<file path="src/rtl/turbo_itl_buf.sv">
// Ping-pong interleaver buffer: blocks are written in natural order into one bank
// and read out through the external interleaver address ROM from the other bank.
module turbo_itl_buf #(
  parameter int D_WIDTH = 2,
  parameter int A_WIDTH = 10,
  parameter int BLK_LEN = 544
) (
  input  logic               clk,
  input  logic               n_rst,
  input  logic               in_valid,
  output logic               in_ready,
  input  logic [D_WIDTH-1:0] in_data,
  output logic [A_WIDTH-1:0] rom_raddr,
  input  logic [A_WIDTH-1:0] rom_data,
  output logic               out_valid,
  input  logic               out_ready,
  output logic [D_WIDTH-1:0] out_data,
  output logic               out_last,
  output logic               itl_err
);

  localparam int MEM_DEPTH = 2 * BLK_LEN;
  localparam int MEM_AW    = $clog2(MEM_DEPTH);
  localparam logic [A_WIDTH-1:0] LAST_IDX    = A_WIDTH'(BLK_LEN - 1);
  localparam logic [A_WIDTH:0]   BLK_LEN_EXT = (A_WIDTH + 1)'(BLK_LEN);

  // Both banks share one array; bank 1 starts at offset BLK_LEN.
  logic [D_WIDTH-1:0] r_mem [MEM_DEPTH];

  logic [1:0]         r_full;
  logic               r_wr_bank;
  logic               r_rd_bank;
  logic [A_WIDTH-1:0] r_wr_cnt;
  logic [A_WIDTH-1:0] r_rd_cnt;
  logic               r_out_valid;
  logic               r_out_last;
  logic [D_WIDTH-1:0] r_out_data;
  logic               r_itl_err;

  logic               w_in_ready;
  logic               w_wr_en;
  logic               w_wr_wrap;
  logic               w_adv;
  logic               w_rd_wrap;
  logic               w_addr_bad;
  logic [A_WIDTH:0]   w_wr_sum;
  logic [A_WIDTH:0]   w_rd_sum;
  logic [MEM_AW-1:0]  w_wr_addr;
  logic [MEM_AW-1:0]  w_rd_addr;
  logic [1:0]         w_full_next;

  assign w_in_ready = !r_full[r_wr_bank];
  assign w_wr_en    = in_valid && w_in_ready;
  assign w_wr_wrap  = w_wr_en && (r_wr_cnt == LAST_IDX);

  assign w_adv      = r_full[r_rd_bank] && (!r_out_valid || out_ready);
  assign w_rd_wrap  = w_adv && (r_rd_cnt == LAST_IDX);
  assign w_addr_bad = ({1'b0, rom_data} >= BLK_LEN_EXT);

  assign w_wr_sum  = {1'b0, r_wr_cnt} + (r_wr_bank ? BLK_LEN_EXT : '0);
  assign w_rd_sum  = {1'b0, rom_data} + (r_rd_bank ? BLK_LEN_EXT : '0);
  assign w_wr_addr = MEM_AW'(w_wr_sum);
  assign w_rd_addr = MEM_AW'(w_rd_sum);

  // A bank can only be set while empty and cleared while full, so set wins trivially.
  for (genvar gi = 0; gi < 2; gi++) begin : g_full
    assign w_full_next[gi] = (w_wr_wrap && (r_wr_bank == 1'(gi))) ? 1'b1 :
                             (w_rd_wrap && (r_rd_bank == 1'(gi))) ? 1'b0 :
                             r_full[gi];
  end

  always_ff @(posedge clk) begin
    if (w_wr_en) begin
      r_mem[w_wr_addr] <= in_data;
    end
  end

  always_ff @(posedge clk) begin
    if (n_rst) begin
      r_full      <= 2'b00;
      r_wr_bank   <= 1'b0;
      r_rd_bank   <= 1'b0;
      r_wr_cnt    <= '0;
      r_rd_cnt    <= '0;
      r_out_valid <= 1'b0;
      r_out_last  <= 1'b0;
      r_out_data  <= '0;
      r_itl_err   <= 1'b0;
    end else begin
      r_full <= w_full_next;

      if (w_wr_en) begin
        if (w_wr_wrap) begin
          r_wr_cnt  <= '0;
          r_wr_bank <= !r_wr_bank;
        end else begin
          r_wr_cnt <= r_wr_cnt + 1'b1;
        end
      end

      if (w_adv) begin
        r_out_valid <= 1'b1;
        r_out_last  <= (r_rd_cnt == LAST_IDX);
        // Out-of-range permuted address yields a zero symbol and a sticky error.
        if (w_addr_bad) begin
          r_out_data <= '0;
          r_itl_err  <= 1'b1;
        end else begin
          r_out_data <= r_mem[w_rd_addr];
        end
        if (w_rd_wrap) begin
          r_rd_cnt  <= '0;
          r_rd_bank <= !r_rd_bank;
        end else begin
          r_rd_cnt <= r_rd_cnt + 1'b1;
        end
      end else if (r_out_valid && out_ready) begin
        r_out_valid <= 1'b0;
        r_out_last  <= 1'b0;
      end
    end
  end

  assign in_ready  = w_in_ready;
  assign rom_raddr = r_rd_cnt;
  assign out_valid = r_out_valid;
  assign out_data  = r_out_data;
  assign out_last  = r_out_last;
  assign itl_err   = r_itl_err;

endmodule

</file>
<file path="config.mk">
export PLATFORM = asap7
export DESIGN_NAME = turbo_itl_buf
export DESIGN_NICKNAME = d
export VERILOG_FILES = /design/src/rtl/turbo_itl_buf.sv
export SDC_FILE = /design/constraint.sdc
export NUM_CORES = 2
export LEC_CHECK = 0
export BUFFER_PORTS_ARGS = -buffer_cell BUFx2_ASAP7_75t_R
export CORE_MARGIN = 2
export CORE_UTILIZATION = 35
export CORNER = TC
export DETAILED_ROUTE_END_ITERATION = 12
export GPL_TIMING_DRIVEN = 0
export PLACE_DENSITY_LB_ADDON = 0.25
export SYNTH_ARGS = -nofsm -noshare
export SYNTH_HDL_FRONTEND = slang
export SYNTH_SLANG_ARGS = --single-unit
</file>
<file path="constraint.sdc">
# times in ps, capacitances in fF
create_clock -name clk -period 600 [get_ports clk]
set_clock_uncertainty 20 [all_clocks]
set_input_delay 90 -clock clk [delete_from_list [all_inputs] [get_ports clk]]
set_output_delay 90 -clock clk [all_outputs]
set_load 5 [all_outputs]
</file>
**Word level (Yosys, flattened, before mapping)**

Memories as Yosys holds them, arrays and structs flattened.
Cells that the tools add are included.
Widths: inputs -> output; s select.

- $add $sub $neg: 4
- Magnitude comparators: 3
- Equality and inequality tests: 2
- Muxes and demuxes: 18
- Bitwise gates (word level): 2
- Reductions and logical operators: 20

Operators by type and width:

| operator | number |
|---|---|
| $mux 10 | 4 |
| $add 10x10->11 | 2 |
| $add 10x1->10 const B | 2 |
| $eq 10x10->1 const B | 2 |
| $mux 1 | 13 |
| $ge 10x10->1 const B | 1 |
| $logic_and 1x1->1 | 9 |
| $reduce_and 2->1 | 3 |
| $reduce_bool 2->1 | 3 |
| $logic_not 1->1 | 4 |
| $lt 1x2->1 const B | 2 |
| $mux 2 | 1 |
| $not 1->1 | 2 |
| $logic_or 1x1->1 | 1 |

- Register bits after elaboration: 29
- Memory bits (writable): 2176
- Output and inout port bits: 16
- Logic and storage cells: 60
- Memories kept: 1

Memories:

| memory | words | bits a word | read ports | clocked after memory_dff | wr ports | RTL line | source |
|---|---|---|---|---|---|---|---|
| r_mem | 1088 | 2 | 1 | 0 | 1 | 28 | `logic [D_WIDTH-1:0] r_mem [MEM_DEPTH];` |

**Depth between registers and ports, before layout**

- Word-level depth: 7
- Mapped depth: 14

**Worst setup path before layout**

No wires, ideal clock.

- Path kind: register -> register
- Start: register r_rd_bank
- End: register r_out_data[0] (netlist: out_data[0])
- Arrival time: 483.7 ps
- Required time: 574.2 ps
- Setup slack: 90.5 ps
- Stages on the path, launching flop included: 12
- Path buffers: 0
- Cells stage by stage: DFFHQNx1 > INVx1 > AND3x1 > AND2x2 > NAND2x1 > FAx1 > INVx1 > OA211x2 > OR3x1 > OA211x2 > OR4x1 > AO21x1

- Longest elaborated chain between the ends: 4
- Elaborated cells between the ends (all ways): 7

RTL lines:

| what | RTL line | source |
|---|---|---|
| start: declaration | 32 | `logic r_rd_bank;` |
| start signal: assignment | 113 | `r_rd_bank <= !r_rd_bank;` |
| $mux 10 | 61 | `assign w_rd_sum = {1'b0, rom_data} + (r_rd_bank ? BLK_LEN_EXT : '0);` |
| $add 10x10->11 | 61 |  |
| $mem_v2 1088x2 | -- |  |
| $mux 2 | 105 | `if (w_addr_bad) begin` |
| end signal: assignment | 109 | `r_out_data <= r_mem[w_rd_addr];` |
| end: declaration | 37 | `logic [D_WIDTH-1:0] r_out_data;` |

Several ways; a longest one is shown, not always the timed one. The select of a mux whose other input is x is not followed.
A chain may end at the register's enable or synchronous reset.

**Final worst setup path**

- Start: input rom_data[2]
- End: register r_out_data[1] (netlist: out_data[1])

- Longest elaborated chain between the ends: 3
- Elaborated cells between the ends (all ways): 4

RTL lines:

| what | RTL line | source |
|---|---|---|
| start: declaration | 14 | `input logic [A_WIDTH-1:0] rom_data,` |
| $add 10x10->11 | 61 |  |
| $mem_v2 1088x2 | -- |  |
| $mux 2 * | 105 |  |

Every way passes the cells marked *; elsewhere a longest branch is shown, timed or not.

==> results.md <==
* Status: finished with violations
* Failing checks: setup timing
* Area delta synth->final at 6.028%
* Root buffer cell: BUFx16f
* Top-count cell post-synth: NAND2x1
* GP Congestion at 0.7452
* Final Hold Viols at 0
* Cts bufs inserted at 125
* Share of layout cells above drive strength 1 at 0.3417
* Worst IR Drop VDD at 3.535 mV
* Synth cell count leaders: 3198 x NAND2x1, 2205 x DFFHQNx1, 1538 x OA21x2, 1037 x AO21x1, 916 x BUFx2
* Area of the die at 0.005053 mm^2
* Yosys top cell by area: DFFHQNx1
* Setup violations, final at 314
* WHS at 18.81 ps
* Die height at 71.09 um
* TritonCTS clock tree: built
* # H-tree levels at 3
* Max_slew headroom at 0.09355
* Routed WL per cell at 6.812 um
* Largest net degree at the start of global routing at 25
* Share of total power in sequential cells at 0.458
* Setup WS post-layout at -56.71 ps
* Routed wire length at 91.29 mm
* DP Area at 0.001599 mm^2
* Post-synthesis cell type count at 39
* Mapped Nets at 12.41k
* Slowest-stage cell, CP: BUFx2
* DRC viols at 0
* Ports at 32
* Setup crit end kind: flop
* Tmin final at 656.7 ps
* GRT overflow at 0
* Worst path arrival time at 767 ps
* Switching power at 2.480 mW
* Initial Util at 0.3525
* Ranking of synthesized cells by area: DFFHQNx1 41%, NAND2x1 18%, OA21x2 10%
* Yosys warnings at 1
* DR vias/cell at 10.86
* FILL cells at 21.43k
* Max Slew Vio Count at 0
* Hold depth at 5
* Leak pwr at 1671 nW
* R2r worst-path depth at 12
* Sequential fraction of the synthesis area at 0.4082
* Cell area after synthesis at 0.001575 mm^2
* Synthesized area per cell at 0.1271 um^2
* CP Launch Type: input port
* Slowest cell delay on critical path at 86 ps
* Worst path required time at 710 ps
* Worst-path clk slew at 26 ps
* Async SR Flop Fraction at 0
* Clock net sink count at 2205
* Vias in the first global route at 102.0k
* Antenna diodes at 0
* DRT antenna net count at 0
* Pwr Density at 5688 mW/mm^2
* Fin crit share at 1.095
* Max Cap Violations at 0
* DRT Pass-1 Iters at 7
* Sw frac at 0.2610
* First-pass GRT wire length at 108.7 mm
* Crit path top cell by count: BUFx2
* Hpwl dp at 60.44 mm
* Die Width at 71.09 um
* Gate power share at 0.102
* Core area at 0.004469 mm^2
* Routed vias at 145.6k
* Maximum clock rate at 1523 MHz
* Synth top area share at 0.4082
* Initial drt markers at 3994
* Internal power at 7.019 mW
* Port bufs at 27
* Worst Max-Slew Pin Slew at 290.1 ps
* Crit Path Class: input port to flop
* # nets final at 12.58k
* GRT Util Overall at 0.2047
* Cells after Synth at 12.39k
* Clock Path Buffers at 4
* RSZ-0062 raised after global routing: true
* Clock power frac at 0.439
* Worst path cell trace: BUFx2 -> INVx2 -> BUFx2 -> BUFx2 -> BUFx2 -> BUFx2 -> AOI211x1 -> OR4x1 -> OA211x2 -> AOI211x1 -> OAI21x1 -> OA211x2 -> OA31x2
* Fin area at 0.001670 mm^2
* Clock Latency Late Sink at 146 ps
* Most used DFF post-synth: DFFHQNx1
* Num rows at 247
* Synth Register Bits at 2205
* Worst-path maximum fanout at 10
* Type of the worst min-delay path: input port to flop
==> power groups by stage <==
stage          combinational [mW]  clock [mW]  sequential, mW
3_5_place_dp                0.883           0            4.51
3_3_place_gp                0.885           0            4.51
2_1_floorplan               0.470           0            4.51
6_report                    0.971        4.17            4.35
5_1_grt                     0.912        4.21            4.35
4_1_cts                     0.887        4.09            4.37
==> area by class of cell <==
class	instances	area (um^2)	area share
buffer	1007	75.89	0.04544
sequential	2205	643.0	0.3850
clock buffer	199	65.36	0.03913
inverter	516	22.63	0.01355
timing repair buffer	44	3.353	0.002008
tap	743	21.67	0.01297
multi-input combinational	8665	834.5	0.4997
clock inverter	23	3.776	0.002261
==> metal layers <==
layer,wire [um],share of wire,vias to the layer above,track usage
M1,-,-,42099,-
M5,7506,0.082,415,0.09820
M6,451,0.0049,16,0.001837
M3,36970,0.40,18663,0.3565
M4,20860,0.23,3677,0.1805
M7,9,0.000099,-,0
M2,25500,0.28,80702,0.3853
==> critical path, delay by kind of cell <==
| family | cells | cell delay [ps] |
|---|---|---|
| buffers and inverters | 6 | 363 |
| and+or+nand+nor | 1 | 46 |
| AOI/OAI and AO/OA | 6 | 187 |
==> through the flow <==
| stage | power (mW) | std cells | setup WS [ps] | utilization | setup TNS, ps |
|---|---|---|---|---|---|
| after CTS | 9.342 | 13398 | 0.4801 | 0.3736 | 0 |
| after global placement | 5.395 | 13163 | -190.8 | 0.3578 | -1091 |
| final | 9.501 | 13402 | -56.71 | 0.3737 | -3041 |
| after global routing | 9.473 | 13402 | -6.088 | 0.3737 | -46.96 |
| after floorplan | 4.979 | 12393 | 90.54 | - | 0 |
| after detailed placement | 5.393 | 13163 | -191.5 | 0.3578 | -1111 |
==> final timing paths <==
path / from / to / slack, ps
worst max-delay path: rom_data[2] / out_data[1] / -57
worst min-delay path: in_valid / r_wr_cnt[1] / 19
worst max register to register: r_wr_bank / r_mem[146][1] / -34
worst min register to register: r_mem[111][1] / r_mem[111][1] / 45
==> what timing repair did <==
action                                  4_1_cts  5_1_grt
pin swaps                                     2        0
setup buffers                                 2        4
hold buffers                                 11        0
hold endpoints to repair                     10        0
resized for setup                            25       12
cloned                                        0        0
endpoints found under the setup margin      116       28
==> registers in the layout (all words and copies together), names as in the netlist <==
name       flops
itl_err        1
out_data       2
out_last       1
out_valid      1
r_full         2
r_mem       2176
r_rd_bank      1
r_wr_bank      1
r_wr_cnt      10
rom_raddr     10
==> cells by family (layout without fill, tap and decap cells) <==
kind of cell               Yosys count  in the layout  synth area share
AOI/OAI and AO/OA                 3740           3740            0.2535
and+or+nand+nor                   4906           4906            0.2741
adders and majority gates            1              1         0.0001296
buffers and inverters             1523           1789           0.06226
xor gates and xnor gates            18             18          0.001833
DFF                               2205           2205            0.4082
==> cells in the final DEF, fill, tap and decap left out, types with 4 or more instances in the layout <==
cell type and instances:
NOR2x1 267, OA21x2 1538, XOR2x2 5, OAI22x1 6, BUFx3 104, BUFx6f 9
BUFx10 24, AND4x1 21, INVx5 4, DFFHQNx1 2204, NAND2x2 6, BUFx24 122
OA211x2 687, AOI211x1 177, BUFx2 952, OA33x2 53, AND2x2 417, BUFx16f 9
OR4x1 116, AO33x2 59, AOI21x1 27, OR3x1 77, BUFx4f 29, XNOR2x2 13
INVx3 12, INVx1 513, OA22x2 6, AO21x1 1037, AO221x1 29, OR2x2 255
OAI21x1 93, AND5x1 5, OA221x2 5, AO32x1 19, OR5x1 14, NAND2x1 3192
AND3x1 535
Note: power is estimated with default switching activity, not from simulation.
